[src/rtl/alu_pkg.sv]
// Shared definitions for the ALU result capture path: capture FSM states,
// default channel geometry and the fixed channel-to-operation mapping.
package alu_pkg;

    typedef enum logic [0:0] {
        IDLE = 1'b0,
        FULL = 1'b1
    } cap_state_e;

    localparam int unsigned ALU_WIDTH  = 8;
    localparam int unsigned ALU_NUM_CH = 4;
    localparam int unsigned ALU_SEL_W  = 3;

    // Result channel assignment inherited from the existing ALU datapath.
    localparam int unsigned CH_TRANSFER = 0;
    localparam int unsigned CH_ADDSUB   = 1;
    localparam int unsigned CH_GATE     = 2;
    localparam int unsigned CH_COMPARE  = 3;

endpackage

[src/rtl/result_select_comb.sv]
// NUM_CH:1 combinational result select with an in-range flag for Select.
// Purely combinational; all state lives in the parent capture block.
module result_select_comb
    import alu_pkg::*;
#(
    parameter int unsigned WIDTH  = ALU_WIDTH,
    parameter int unsigned NUM_CH = ALU_NUM_CH,
    parameter int unsigned SEL_W  = ALU_SEL_W
) (
    input  logic [NUM_CH*WIDTH-1:0] Results,
    input  logic [SEL_W-1:0]        Select,
    output logic [WIDTH-1:0]        Sel_Data,
    output logic                    Sel_Ok
);

    // Pick the addressed channel; out-of-range selects yield zero and are
    // rejected by Sel_Ok, so the data value never reaches a register.
    always_comb begin
        Sel_Data = '0;
        for (int i = 0; i < NUM_CH; i++) begin
            if (Select == SEL_W'(i)) begin
                Sel_Data = Results[i*WIDTH +: WIDTH];
            end
        end
    end

    assign Sel_Ok = (32'(Select) < NUM_CH);

endmodule

[src/rtl/result_capture_mux.sv]
// Captures one ALU result channel into an output register on Flag, with a
// one-entry valid/ready handshake toward the consumer, sticky error flags
// and a wrapping count of successful captures. All outputs are registered.
module result_capture_mux
    import alu_pkg::*;
#(
    parameter int unsigned WIDTH  = ALU_WIDTH,
    parameter int unsigned NUM_CH = ALU_NUM_CH,
    parameter int unsigned SEL_W  = ALU_SEL_W,
    parameter int unsigned CNT_W  = 8
) (
    input  logic                    Clk,
    input  logic                    Reset,
    input  logic                    Flag,
    input  logic [NUM_CH*WIDTH-1:0] Results,
    input  logic [SEL_W-1:0]        Select,
    input  logic                    Out_Ready,
    input  logic                    Err_Clr,
    output logic [WIDTH-1:0]        Mux_Out,
    output logic [SEL_W-1:0]        Out_Ch,
    output logic                    Out_Valid,
    output logic                    Sel_Err,
    output logic                    Overrun,
    output logic [CNT_W-1:0]        Cap_Count
);

    cap_state_e       state_q, state_d;
    logic [WIDTH-1:0] mux_out_q;
    logic [SEL_W-1:0] out_ch_q;
    logic             sel_err_q, overrun_q;
    logic [CNT_W-1:0] cap_count_q;

    logic [WIDTH-1:0] sel_data;
    logic             sel_ok;
    logic             capture;
    logic             drain;

    result_select_comb #(
        .WIDTH  (WIDTH),
        .NUM_CH (NUM_CH),
        .SEL_W  (SEL_W)
    ) u_select (
        .Results  (Results),
        .Select   (Select),
        .Sel_Data (sel_data),
        .Sel_Ok   (sel_ok)
    );

    // A pending result frees its slot in the same cycle it is drained, which
    // lets a new capture land back-to-back without a bubble.
    assign drain   = (state_q == FULL) && Out_Ready;
    assign capture = Flag && sel_ok && ((state_q == IDLE) || Out_Ready);

    // Capture FSM state register.
    always_ff @(posedge Clk or posedge Reset) begin
        if (Reset) begin
            state_q <= IDLE;
        end else begin
            state_q <= state_d;
        end
    end

    // Next state: capture wins over drain; otherwise hold.
    always_comb begin
        state_d = state_q;
        if (capture) begin
            state_d = FULL;
        end else if (drain) begin
            state_d = IDLE;
        end
    end

    // Data, channel, counter and sticky error registers.
    always_ff @(posedge Clk or posedge Reset) begin
        if (Reset) begin
            mux_out_q   <= '0;
            out_ch_q    <= '0;
            cap_count_q <= '0;
            sel_err_q   <= 1'b0;
            overrun_q   <= 1'b0;
        end else begin
            if (capture) begin
                mux_out_q   <= sel_data;
                out_ch_q    <= Select;
                cap_count_q <= cap_count_q + 1'b1;
            end
            // Set has priority over a coincident clear.
            sel_err_q <= (Flag && !sel_ok) || (sel_err_q && !Err_Clr);
            overrun_q <= (Flag && (state_q == FULL) && !Out_Ready) || (overrun_q && !Err_Clr);
        end
    end

    assign Mux_Out   = mux_out_q;
    assign Out_Ch    = out_ch_q;
    assign Out_Valid = (state_q == FULL);
    assign Sel_Err   = sel_err_q;
    assign Overrun   = overrun_q;
    assign Cap_Count = cap_count_q;

endmodule

[config.mk]
export PLATFORM = ihp-sg13g2
export DESIGN_NAME = result_capture_mux
export DESIGN_NICKNAME = d
export VERILOG_FILES = /design/src/rtl/alu_pkg.sv /design/src/rtl/result_select_comb.sv /design/src/rtl/result_capture_mux.sv
export SDC_FILE = /design/constraint.sdc
export NUM_CORES = 1
export LEC_CHECK = 0
export ABC_AREA = 1
export ABC_CLOCK_PERIOD_IN_PS = 1000
export BUFFER_PORTS_ARGS = -buffer_cell sg13g2_buf_2
export CORE_MARGIN = 18
export CORE_UTILIZATION = 48
export CTS_CLUSTER_SIZE = 5
export DETAILED_ROUTE_END_ITERATION = 12
export GPL_TIMING_DRIVEN = 0
export PLACE_DENSITY = 0.81
export SYNTH_ARGS = -nofsm -noshare
export SYNTH_HDL_FRONTEND = slang
export SYNTH_SLANG_ARGS = --single-unit
[constraint.sdc]
create_clock -name Clk -period 1 [get_ports Clk]
set_input_delay 0.1 -clock Clk [delete_from_list [all_inputs] [get_ports Clk]]
set_output_delay 0.1 -clock Clk [all_outputs]
set_load 0.02 [all_outputs]
==> impl_metrics.xml, run 1 <==
<?xml version="1.0" encoding="UTF-8"?>
<metrics>
  <group name="run_status">
    <metric name="outcome" unit="">complete, no violations</metric>
  </group>
  <group name="detailed_routing">
    <metric name="metal4_length" unit="µm">146</metric>
    <metric name="detail_route.wl_per_cell" unit="µm">23.0</metric>
    <metric name="drcViolationCount" unit="">0</metric>
    <metric name="route.final.wire_length" unit="µm">5220</metric>
    <metric name="top_layer" unit="">Metal4</metric>
    <metric name="ant_nets" unit="">0</metric>
    <metric name="wl_metal2" unit="µm">2680</metric>
    <metric name="viasPerCell" unit="">5.20</metric>
    <metric name="number_of_optimization_iterations_in_the_first_detailed_route_pass" unit="">4</metric>
    <metric name="route.vias.total" unit="">1181</metric>
    <metric name="detailedRoute.firstIterationViolations" unit="">38</metric>
    <metric name="wl_metal3" unit="µm">2390</metric>
  </group>
  <group name="timing">
    <metric name="timing.final.crit_period" unit="ps">897</metric>
    <metric name="fin_skew" unit="ps">13.9</metric>
    <metric name="finalMaxSlewViolations" unit="">0</metric>
    <metric name="drv_fanout" unit="">0</metric>
    <metric name="final_min_period_over_clock_period" unit="%">89.7</metric>
    <metric name="hold_violations" unit="">0</metric>
    <metric name="rsz_0062_raised_after_global_routing" unit="">false</metric>
    <metric name="setup_viol_count_final" unit="">0</metric>
    <metric name="slew-limit-headroom" unit="%">88.2</metric>
    <metric name="fmaxAchievable" unit="MHz">1110</metric>
    <metric name="final.setup.tns" unit="ps">0</metric>
    <metric name="worstMarginPinSlew" unit="ps">296</metric>
  </group>
  <group name="critical_path">
    <metric name="crit_arrival" unit="ps">980</metric>
    <metric name="cp_capture_type" unit="">flip-flop</metric>
    <metric name="setup.worst_path.start_class" unit="">flip-flop</metric>
    <metric name="worstReg2RegEnd" unit="">Cap_Count[6]</metric>
    <metric name="critPathMaxFanout" unit="">8</metric>
    <metric name="r2r.worst_path.cells" unit="">6</metric>
    <metric name="timing.rr.start" unit="">Out_Valid</metric>
    <metric name="worst_ep_required_time" unit="ps">1080</metric>
    <metric name="critPathSlowestCell" unit="">sg13g2_dfrbpq_1</metric>
    <metric name="reg2reg_setup_slack" unit="ps">100</metric>
    <metric name="cpPeakStageDelay" unit="ps">210</metric>
    <metric name="cp_buf_inv_count" unit="">1</metric>
    <metric name="critical_path.most_common_cell" unit="">sg13g2_nand2_2</metric>
    <metric name="critical_path.cell_chain" unit="">nand2_2, nand2_2, buf_2, nor2_2, nand2_2, xnor2_1</metric>
    <metric name="path_class" unit="">reg2reg</metric>
    <metric name="cpLargestDelayFamily" unit="">simple AND/OR/NAND/NOR gates</metric>
  </group>
  <group name="yosys">
    <metric name="netlist.top_cell.by_area" unit="">sg13g2_dfrbpq_1</metric>
    <metric name="synth_warnings" unit="">1</metric>
    <metric name="synthesized_net_count" unit="">192</metric>
    <metric name="syn-cell-area" unit="mm²">0.00222</metric>
    <metric name="post_synth_inst_count" unit="">152</metric>
    <metric name="yosysTopAreaCellShare" unit="%">48.6</metric>
    <metric name="synth_cell_types" unit="">20</metric>
    <metric name="synth.top_cells.by_area" unit="">sg13g2_dfrbpq_1 49%, sg13g2_nand2_1 13%, sg13g2_nor2_1 6.2%, sg13g2_nand3_1 4.5%, sg13g2_nor2b_1 3.3%</metric>
    <metric name="synth_seq_area_share" unit="%">48.6</metric>
    <metric name="syn-mean-instance-area" unit="µm²">14.6</metric>
    <metric name="synth-seq-cells" unit="">22</metric>
  </group>
  <group name="floorplanning">
    <metric name="num_io_pins" unit="">62</metric>
    <metric name="die_y" unit="µm">104</metric>
    <metric name="initial_core_util" unit="%">51.0</metric>
    <metric name="n_tap_cell" unit="">0</metric>
    <metric name="core_area" unit="mm²">0.00435</metric>
    <metric name="fp.dieW" unit="µm">104</metric>
    <metric name="die-area" unit="mm²">0.0108</metric>
    <metric name="placementRows" unit="">17</metric>
  </group>
  <group name="power_and_ir_drop">
    <metric name="clock_power_share" unit="%">12.5</metric>
    <metric name="worst_ir_drop_vdd" unit="mV">7.44</metric>
    <metric name="intPower" unit="µW">1790</metric>
    <metric name="leakagePower" unit="µW">0.107</metric>
    <metric name="net_switching_power" unit="µW">594</metric>
    <metric name="power.share.switching" unit="%">24.9</metric>
    <metric name="power.share.combinational" unit="%">23.9</metric>
    <metric name="seq_power_share" unit="%">63.7</metric>
    <metric name="powerDensity" unit="mW/mm²">827</metric>
  </group>
  <group name="grt">
    <metric name="first_pass_grt_wire_length" unit="µm">8300</metric>
    <metric name="gr-total-overflow" unit="">0</metric>
    <metric name="antenna_found_initial" unit="">0</metric>
    <metric name="grt_pass1_vias" unit="">1304</metric>
    <metric name="track_usage" unit="%">7.10</metric>
    <metric name="grt_max_degree" unit="">9</metric>
  </group>
  <group name="worst_hold_path">
    <metric name="holdCritPathClass" unit="">in2reg</metric>
    <metric name="end_of_the_worst_hold_path" unit="">Out_Valid</metric>
    <metric name="whs_path_depth" unit="">3</metric>
    <metric name="hold_start" unit="">Flag</metric>
  </group>
  <group name="clock_network">
    <metric name="cts.path.max_buffers" unit="">2</metric>
    <metric name="clock_sink_count" unit="">22</metric>
    <metric name="cts_inserted_buffers" unit="">5</metric>
    <metric name="cts_stage_hold_buffer_count" unit="">0</metric>
    <metric name="clock_tree_from_tritoncts" unit="">done</metric>
    <metric name="worstSkewPairLatency" unit="ps">200</metric>
    <metric name="clock_tree.htree_level_count" unit="">2</metric>
    <metric name="cts_root_buf" unit="">sg13g2_buf_2</metric>
    <metric name="worst_setup_hold_path_clk_slew" unit="ps">80</metric>
  </group>
  <group name="place">
    <metric name="place.detailed.hpwl" unit="µm">4350</metric>
    <metric name="portBuffers" unit="">61</metric>
    <metric name="globalplace.congestion" unit="">0.594</metric>
    <metric name="placed_cell_area" unit="mm²">0.00282</metric>
  </group>
  <group name="flow_run">
    <metric name="maxcap_violations" unit="">0</metric>
  </group>
  <group name="cells_and_area">
    <metric name="drive_above_1_share" unit="%">37.0</metric>
    <metric name="final_common_cell" unit="">sg13g2_buf_2</metric>
    <metric name="area_delta_synth_final" unit="%">30.0</metric>
    <metric name="fin_nets" unit="">267</metric>
    <metric name="fillers" unit="">230</metric>
    <metric name="final_cell_mix" unit="">69 x sg13g2_buf_2, 40 x sg13g2_nand2_1, 22 x sg13g2_dfrbpq_1</metric>
    <metric name="num_antenna_cells" unit="">0</metric>
    <metric name="fin_area" unit="mm²">0.00288</metric>
  </group>
</metrics>
==> Yosys cell counts (all sizes together) <==
cell type and instances:
xnor2 3, nor3 9, xor2 3, inv 13
nand3 11, nand4 4, nand2 44, o21ai 6
and2 1, buf 2, nor2b 9, dfrbpq 22
nor2 23, a21oi 2
==> power by group through the flow <==
stage | registers (µW) | clock network (µW) | logic (µW)
floorplan | 1640 | 0 | 213
global placement | 1530 | 0 | 555
detailed placement | 1540 | 0 | 574
CTS | 1520 | 304 | 578
global route | 1530 | 343 | 625
finish | 1520 | 297 | 570
==> worst max-delay path by stage <==
stage | slack (ps) | endpoint | depth (start not counted) | startpoint
after floorplan | 200 | Cap_Count[6] | 5 | Out_Valid
after global placement | 80 | Mux_Out[6] | 8 | Select[2]
after detailed placement | -130 | Mux_Out[6] | 9 | Select[2]
after CTS | 30 | Mux_Out[6] | 8 | Out_Valid
after global routing | 10 | Mux_Out[6] | 8 | Out_Valid
final | 100 | Cap_Count[6] | 6 | Out_Valid
==> through the flow <==
| step | hold slack [ps] | power, µW | util [%] | std cells | worst slack, ps |
|---|---|---|---|---|---|
| after CTS | 72.8 | 2410 | 66.2 | 227 | 31.6 |
| after detailed placement | 268 | 2120 | 64.7 | 219 | -129 |
| after floorplan | 203 | 1850 | - | 152 | 196 |
| final | 79.7 | 2390 | 66.3 | 227 | 103 |
| after global routing | 59.6 | 2500 | 66.3 | 227 | 11.8 |
| after global placement | 265 | 2090 | 63.7 | 213 | 81.1 |
==> tightest hold or removal path, stage by stage <==
cell,delay (ps)
sg13g2_buf_2,70
sg13g2_nand2_2,40
sg13g2_nand2_1,40
==> what timing repair did <==
action                     CTS  global route
setup buffers                1             0
pin swaps                    1             1
gates resized for setup      0             3
hold endpoints to repair     0             0
setup endpoints to repair    6            11
==> layout make-up <==
cell class | count | area [µm²] | area share, %
Sequential cell | 22 | 1080 | 37.4
Multi-Input combinational cell | 115 | 1010 | 35.0
Timing Repair Buffer | 68 | 610 | 21.1
Inverter | 13 | 85.3 | 2.96
Buffer | 2 | 47.2 | 1.64
Clock buffer | 5 | 45.4 | 1.57
Clock inverter | 2 | 10.9 | 0.377
==> metal layers <==
| layer | track usage [%] | vias up |
|---|---|---|
| Metal1 | - | 650 |
| Metal2 | 18.2 | 504 |
| Metal3 | 11.1 | 27 |
| Metal4 | 0 | 0 |
| Metal5 | 0 | - |
==> registers in the layout, summed over array words and instances (netlist names) <==
name,count
Out_Ch,3
Cap_Count,8
Out_Valid,1
Overrun,1
Sel_Err,1
Mux_Out,8
==> logic make-up (layout without fill, tap and decap cells) <==
group                     after synthesis  count (layout)  share of synthesized area (%)
xor gates and xnor gates                6               6                           3.92
DFF                                    22              22                           48.6
and+or+nand+nor                       101             101                           38.3
buffers and inverters                  15              90                           5.97
AOI/OAI and AO/OA                       8               8                           3.27
(Power assumes the default switching activity.)
==> run 2: changes to the inputs <==
CORE_UTILIZATION = 45   (was 48)
PLACE_DENSITY = 0.76   (was 0.81)
==> run 2 against run 1 <==
Net effect: non-clock buffer count grew 1; critical path depth grew 1; setup slack lost 23 ps; worst hold slack gained 9.5 ps; cell area grew 1.1%; sequential share of layout area shrank 0.42 points; clock power grew 35%; sequential power is essentially flat; flip-flop and latch count is the same; clock skew shrank 9.5 ps.
==> impl_metrics.xml, run 2 (synthesized netlist as in run 1, its figures left out) <==
<?xml version="1.0" encoding="UTF-8"?>
<metrics>
  <group name="timing">
    <metric name="finalMaxSlewViolations" unit="">0</metric>
    <metric name="final_min_period_over_clock_period" unit="%">92.0</metric>
    <metric name="slew-limit-headroom" unit="%">88.4</metric>
    <metric name="worstMarginPinSlew" unit="ps">290</metric>
    <metric name="setup_viol_count_final" unit="">0</metric>
    <metric name="timing.final.crit_period" unit="ps">920</metric>
    <metric name="fin_skew" unit="ps">4.38</metric>
    <metric name="hold_violations" unit="">0</metric>
    <metric name="drv_fanout" unit="">0</metric>
    <metric name="rsz_0062_raised_after_global_routing" unit="">false</metric>
    <metric name="fmaxAchievable" unit="MHz">1090</metric>
  </group>
  <group name="critical_path">
    <metric name="path_class" unit="">in2reg</metric>
    <metric name="cp_capture_type" unit="">flip-flop</metric>
    <metric name="worst_ep_required_time" unit="ps">1080</metric>
    <metric name="r2r.worst_path.cells" unit="">8</metric>
    <metric name="setup.worst_path.start_class" unit="">primary input</metric>
    <metric name="critPathSlowestCell" unit="">sg13g2_nand3_1</metric>
    <metric name="crit_arrival" unit="ps">1000</metric>
    <metric name="critical_path.most_common_cell" unit="">sg13g2_nor2_1</metric>
    <metric name="critical_path.cell_chain" unit="">buf_2, buf_8, buf_1, nand3_1, o21ai_1, nor2_1, nor2_1</metric>
    <metric name="cpPeakStageDelay" unit="ps">310</metric>
    <metric name="critPathMaxFanout" unit="">8</metric>
  </group>
  <group name="power_and_ir_drop">
    <metric name="powerDensity" unit="mW/mm²">857</metric>
    <metric name="leakagePower" unit="µW">0.129</metric>
    <metric name="worst_ir_drop_vdd" unit="mV">5.20</metric>
  </group>
  <group name="place">
    <metric name="place.detailed.hpwl" unit="µm">4510</metric>
    <metric name="placed_cell_area" unit="mm²">0.00282</metric>
    <metric name="dp.cells" unit="">220</metric>
    <metric name="portBuffers" unit="">61</metric>
    <metric name="globalplace.congestion" unit="">0.582</metric>
  </group>
  <group name="clock_network">
    <metric name="cts_root_buf" unit="">sg13g2_buf_4</metric>
    <metric name="cts_stage_hold_buffer_count" unit="">0</metric>
    <metric name="worstSkewPairLatency" unit="ps">190</metric>
    <metric name="clock_tree.htree_level_count" unit="">2</metric>
    <metric name="cts.path.max_buffers" unit="">2</metric>
    <metric name="clock_sink_count" unit="">22</metric>
    <metric name="worst_setup_hold_path_clk_slew" unit="ps">50</metric>
    <metric name="clock_tree_from_tritoncts" unit="">done</metric>
    <metric name="cts_inserted_buffers" unit="">5</metric>
  </group>
  <group name="detailed_routing">
    <metric name="wl_metal3" unit="µm">2410</metric>
    <metric name="detail_route.wl_per_cell" unit="µm">24.2</metric>
    <metric name="viasPerCell" unit="">5.43</metric>
    <metric name="ant_nets" unit="">0</metric>
    <metric name="top_layer" unit="">Metal4</metric>
    <metric name="route.vias.total" unit="">1239</metric>
    <metric name="number_of_optimization_iterations_in_the_first_detailed_route_pass" unit="">4</metric>
    <metric name="detailedRoute.firstIterationViolations" unit="">69</metric>
    <metric name="route.final.wire_length" unit="µm">5510</metric>
    <metric name="drcViolationCount" unit="">0</metric>
    <metric name="wl_metal2" unit="µm">2970</metric>
    <metric name="metal4_length" unit="µm">133</metric>
  </group>
  <group name="cells_and_area">
    <metric name="drive_above_1_share" unit="%">36.4</metric>
    <metric name="fin_nets" unit="">268</metric>
    <metric name="final_common_cell" unit="">sg13g2_buf_2</metric>
    <metric name="num_antenna_cells" unit="">0</metric>
    <metric name="final_cell_mix" unit="">63 x sg13g2_buf_2, 40 x sg13g2_nand2_1, 22 x sg13g2_dfrbpq_1</metric>
    <metric name="utilization" unit="%">61.6</metric>
    <metric name="fin_area" unit="mm²">0.00292</metric>
    <metric name="fillers" unit="">267</metric>
    <metric name="area_occupied_by_registers" unit="mm²">0.00108</metric>
    <metric name="multi_input_area" unit="mm²">0.00101</metric>
    <metric name="area_delta_synth_final" unit="%">31.5</metric>
    <metric name="final_cells" unit="">228</metric>
  </group>
  <group name="floorplanning">
    <metric name="n_tap_cell" unit="">0</metric>
    <metric name="fp.dieW" unit="µm">106</metric>
    <metric name="die_y" unit="µm">106</metric>
    <metric name="core_area" unit="mm²">0.00474</metric>
    <metric name="placementRows" unit="">18</metric>
    <metric name="initial_core_util" unit="%">46.9</metric>
    <metric name="die-area" unit="mm²">0.0113</metric>
    <metric name="num_io_pins" unit="">62</metric>
  </group>
  <group name="flow_run">
    <metric name="maxcap_violations" unit="">0</metric>
  </group>
  <group name="worst_hold_path">
    <metric name="holdCritPathClass" unit="">in2reg</metric>
    <metric name="whs_path_depth" unit="">3</metric>
  </group>
  <group name="grt">
    <metric name="grt_pass1_vias" unit="">1260</metric>
    <metric name="grt_max_degree" unit="">9</metric>
    <metric name="track_usage" unit="%">7.09</metric>
    <metric name="first_pass_grt_wire_length" unit="µm">8390</metric>
    <metric name="antenna_found_initial" unit="">0</metric>
    <metric name="gr-total-overflow" unit="">0</metric>
  </group>
  <group name="run_status">
    <metric name="outcome" unit="">complete, no violations</metric>
  </group>
</metrics>
[run 2: changes by cell type in the layout (fill, tap and decap cells not counted)]
cell / change
sg13g2_buf_2: -6
sg13g2_buf_4: +5
sg13g2_buf_1: +2
[run 2: cell type report]
| cell class | count | area share [%] |
|---|---|---|
| Buffer | 2 | 1.62 |
| Inverter | 13 | 2.92 |
| Timing Repair Buffer | 69 | 21.1 |
| Sequential cell | 22 | 36.9 |
| Multi-Input combinational cell | 115 | 34.6 |
| Clock buffer | 5 | 2.49 |
| Clock inverter | 2 | 0.373 |
[run 2: report_power, final]
group          switching, µW  internal [µW]  total (µW)
Sequential              99.0           1430        1530
Combinational            309            263         572
Clock                    209            191         400
[run 2: metrics by stage]
step                setup slack [ps]  total power (µW)  setup TNS [ps]  hold slack (ps)
floorplan                        196              1850               0              203
global placement                87.8              2090               0              265
detailed placement              -110              2120            -557              268
CTS                             42.5              2520               0             88.0
global route                    1.40              2620               0             93.1
finish                          80.2              2500               0             89.2
[run 2: metal layers]
layer   up-vias  track usage, %
Metal3       27            10.8
Metal5        -               0
Metal2      559            18.4
Metal4        0               0
Metal1      653               -
[run 2: path summary, 6_finish.rpt]
kind | slack [ps] | startpoint | endpoint
worst max-delay path | 80 | Select[1] | Mux_Out[6]
max in group asynchronous | 460 | Reset | Cap_Count[5]
worst max register to register | 90 | Out_Valid | Mux_Out[6]
worst min-delay path | 90 | Flag | Out_Valid
worst min register to register | 280 | Out_Ch[2] | Out_Ch[2]
min in group asynchronous | 220 | Reset | Sel_Err
[run 2: worst max-delay path, delay by kind of cell]
family / cells / cell delay (ps)
simple gates: 3 / 420
buf+inv: 3 / 320
compound gates: 1 / 150
[run 2: repair_timing]
action,CTS,global route
hold endpoints to repair,0,0
resized for setup,0,1
setup buffers,1,0
endpoints found under the setup margin,1,3
pin swaps,1,0
==> run 3: changes to the inputs <==
ABC_CLOCK_PERIOD_IN_PS = 1060   (was 1000)
CORE_MARGIN = not set   (was 18)
clock period = 1.06 ns   (was 1 ns; I/O delays follow)
==> run 3 against run 2 <==
Net effect: non-clock buffer count up 4; register-to-register slack better by 20 ps; global-route usage up 0.16 points; combinational power down 5.6%; die area down 1.9%; worst hold slack better by 6.8 ps; clock skew up 3.4 ps; final cell count up 1.8%; count of clock-buffer cells in the layout unchanged; cell area up 0.93%; setup slack better by 33 ps; utilization up 0.57 points.
==> impl_metrics.xml, run 3 (synthesized netlist as in run 1, its figures left out) <==
<?xml version="1.0" encoding="UTF-8"?>
<metrics>
  <group name="run_status">
    <metric name="outcome" unit="">complete, no violations</metric>
  </group>
  <group name="timing">
    <metric name="finalMaxSlewViolations" unit="">0</metric>
    <metric name="worstMarginPinSlew" unit="ps">301</metric>
    <metric name="slew-limit-headroom" unit="%">88.0</metric>
    <metric name="fin_worst_hold_slack" unit="ps">96.1</metric>
    <metric name="timing.final.crit_period" unit="ps">947</metric>
    <metric name="hold_violations" unit="">0</metric>
    <metric name="rsz_0062_raised_after_global_routing" unit="">false</metric>
    <metric name="final_min_period_over_clock_period" unit="%">89.3</metric>
    <metric name="fin_skew" unit="ps">7.76</metric>
    <metric name="final.setup.tns" unit="ps">0</metric>
    <metric name="drv_fanout" unit="">0</metric>
    <metric name="setup_viol_count_final" unit="">0</metric>
    <metric name="fmaxAchievable" unit="MHz">1060</metric>
  </group>
  <group name="cells_and_area">
    <metric name="num_antenna_cells" unit="">0</metric>
    <metric name="fillers" unit="">279</metric>
    <metric name="drive_above_1_share" unit="%">35.3</metric>
    <metric name="final_cell_mix" unit="">62 x sg13g2_buf_2, 40 x sg13g2_nand2_1, 22 x sg13g2_dfrbpq_1</metric>
    <metric name="area_delta_synth_final" unit="%">32.7</metric>
    <metric name="fin_nets" unit="">272</metric>
    <metric name="final_common_cell" unit="">sg13g2_buf_2</metric>
  </group>
  <group name="critical_path">
    <metric name="r2r.worst_path.cells" unit="">6</metric>
    <metric name="crit_arrival" unit="ps">1020</metric>
    <metric name="timing.critical_path.from" unit="">Out_Valid</metric>
    <metric name="path_class" unit="">reg2reg</metric>
    <metric name="critPathMaxFanout" unit="">8</metric>
    <metric name="reg2reg_setup_slack" unit="ps">110</metric>
    <metric name="setup.worst_path.start_class" unit="">flip-flop</metric>
    <metric name="cp_capture_type" unit="">flip-flop</metric>
    <metric name="timing.rr.start" unit="">Out_Valid</metric>
    <metric name="worst_ep_required_time" unit="ps">1130</metric>
  </group>
  <group name="detailed_routing">
    <metric name="viasPerCell" unit="">5.34</metric>
    <metric name="metal4_length" unit="µm">122</metric>
    <metric name="route.final.wire_length" unit="µm">5370</metric>
    <metric name="number_of_optimization_iterations_in_the_first_detailed_route_pass" unit="">4</metric>
    <metric name="ant_nets" unit="">0</metric>
    <metric name="wl_metal3" unit="µm">2430</metric>
    <metric name="drcViolationCount" unit="">0</metric>
    <metric name="wl_metal2" unit="µm">2810</metric>
    <metric name="top_layer" unit="">Metal4</metric>
    <metric name="detailedRoute.firstIterationViolations" unit="">68</metric>
    <metric name="route.vias.total" unit="">1239</metric>
    <metric name="detail_route.wl_per_cell" unit="µm">23.1</metric>
  </group>
  <group name="place">
    <metric name="place.detailed.hpwl" unit="µm">4440</metric>
    <metric name="portBuffers" unit="">61</metric>
    <metric name="globalplace.congestion" unit="">0.580</metric>
  </group>
  <group name="clock_network">
    <metric name="cts_root_buf" unit="">sg13g2_buf_4</metric>
    <metric name="clock_tree_from_tritoncts" unit="">done</metric>
    <metric name="clock_tree.htree_level_count" unit="">2</metric>
    <metric name="worstSkewPairLatency" unit="ps">190</metric>
    <metric name="clock_sink_count" unit="">22</metric>
    <metric name="cts_stage_hold_buffer_count" unit="">0</metric>
    <metric name="cts_inserted_buffers" unit="">5</metric>
    <metric name="cts.path.max_buffers" unit="">2</metric>
    <metric name="worst_setup_hold_path_clk_slew" unit="ps">50</metric>
  </group>
  <group name="power_and_ir_drop">
    <metric name="powerDensity" unit="mW/mm²">799</metric>
    <metric name="worst_ir_drop_vdd" unit="mV">3.78</metric>
    <metric name="leakagePower" unit="µW">0.125</metric>
  </group>
  <group name="floorplanning">
    <metric name="core_area" unit="mm²">0.00474</metric>
    <metric name="placementRows" unit="">18</metric>
    <metric name="fp.dieW" unit="µm">105</metric>
    <metric name="initial_core_util" unit="%">46.9</metric>
    <metric name="die-area" unit="mm²">0.0111</metric>
    <metric name="num_io_pins" unit="">62</metric>
    <metric name="n_tap_cell" unit="">0</metric>
    <metric name="die_y" unit="µm">105</metric>
  </group>
  <group name="grt">
    <metric name="track_usage" unit="%">7.24</metric>
    <metric name="grt_max_degree" unit="">9</metric>
    <metric name="gr-total-overflow" unit="">0</metric>
    <metric name="grt_pass1_vias" unit="">1305</metric>
    <metric name="antenna_found_initial" unit="">0</metric>
    <metric name="first_pass_grt_wire_length" unit="µm">8550</metric>
  </group>
  <group name="worst_hold_path">
    <metric name="holdCritPathClass" unit="">in2reg</metric>
    <metric name="whs_path_depth" unit="">3</metric>
    <metric name="hold_start" unit="">Flag</metric>
  </group>
  <group name="flow_run">
    <metric name="maxcap_violations" unit="">0</metric>
  </group>
</metrics>
## run 3: cell types whose count changed in the layout (fill, tap and decap cells not counted)
cell | previous run | this run
sg13g2_buf_1 | 6 | 11
sg13g2_buf_2 | 63 | 62
## run 3: power breakdown
part           internal [µW]  total [µW]  switching, µW
combinational            250         540            290
clock                    180         369            189
sequential              1350        1440           93.4
total                   1780        2350            573
## run 3: timing repair
item	CTS	global route
gates resized for setup	0	1
endpoints found under the setup margin	0	6
setup buffers	0	5
## run 3: cell type report
cell class	count	area [µm²]	share of cell area [%]
Sequential cell	22	1080	36.6
Inverter	13	85.3	2.90
Timing Repair Buffer	73	642	21.8
Clock buffer	5	72.6	2.46
Clock inverter	2	10.9	0.370
Multi-Input combinational cell	115	1010	34.3
Buffer	2	47.2	1.60
## run 3: path summary, 6_finish.rpt
check                                to
min in group asynchronous       Sel_Err
min                           Out_Valid
min reg2reg                   Out_Ch[2]
max                        Cap_Count[6]
max in group asynchronous  Cap_Count[0]
max reg2reg                Cap_Count[6]
## run 3: metal layers
layer | vias up | track usage, %
Metal3 | 30 | 11.2
Metal4 | 0 | 0
Metal1 | 663 | -
Metal5 | - | 0
Metal2 | 546 | 18.7
## run 3: stage by stage
| step | utilization (%) | worst slack (ps) | power (µW) | instance area (µm²) | std cells |
|---|---|---|---|---|---|
| floorplan | - | 256 | 1740 | 2220 | 152 |
| global placement | 58.5 | 140 | 1970 | 2770 | 213 |
| detailed placement | 59.6 | -51.2 | 2000 | 2820 | 220 |
| CTS | 61.4 | 12.6 | 2370 | 2910 | 227 |
| global route | 62.2 | 18.5 | 2480 | 2940 | 232 |
| finish | 62.2 | 113 | 2350 | 2940 | 232 |
## run 3: critical path: stages (launching register included)
cell and delay, ps:
sg13g2_dfrbpq_1 200, sg13g2_nand2_2 60, sg13g2_nand2_2 80, sg13g2_buf_1 170
sg13g2_nor2_2 150, sg13g2_nand2_2 70, sg13g2_xnor2_1 90
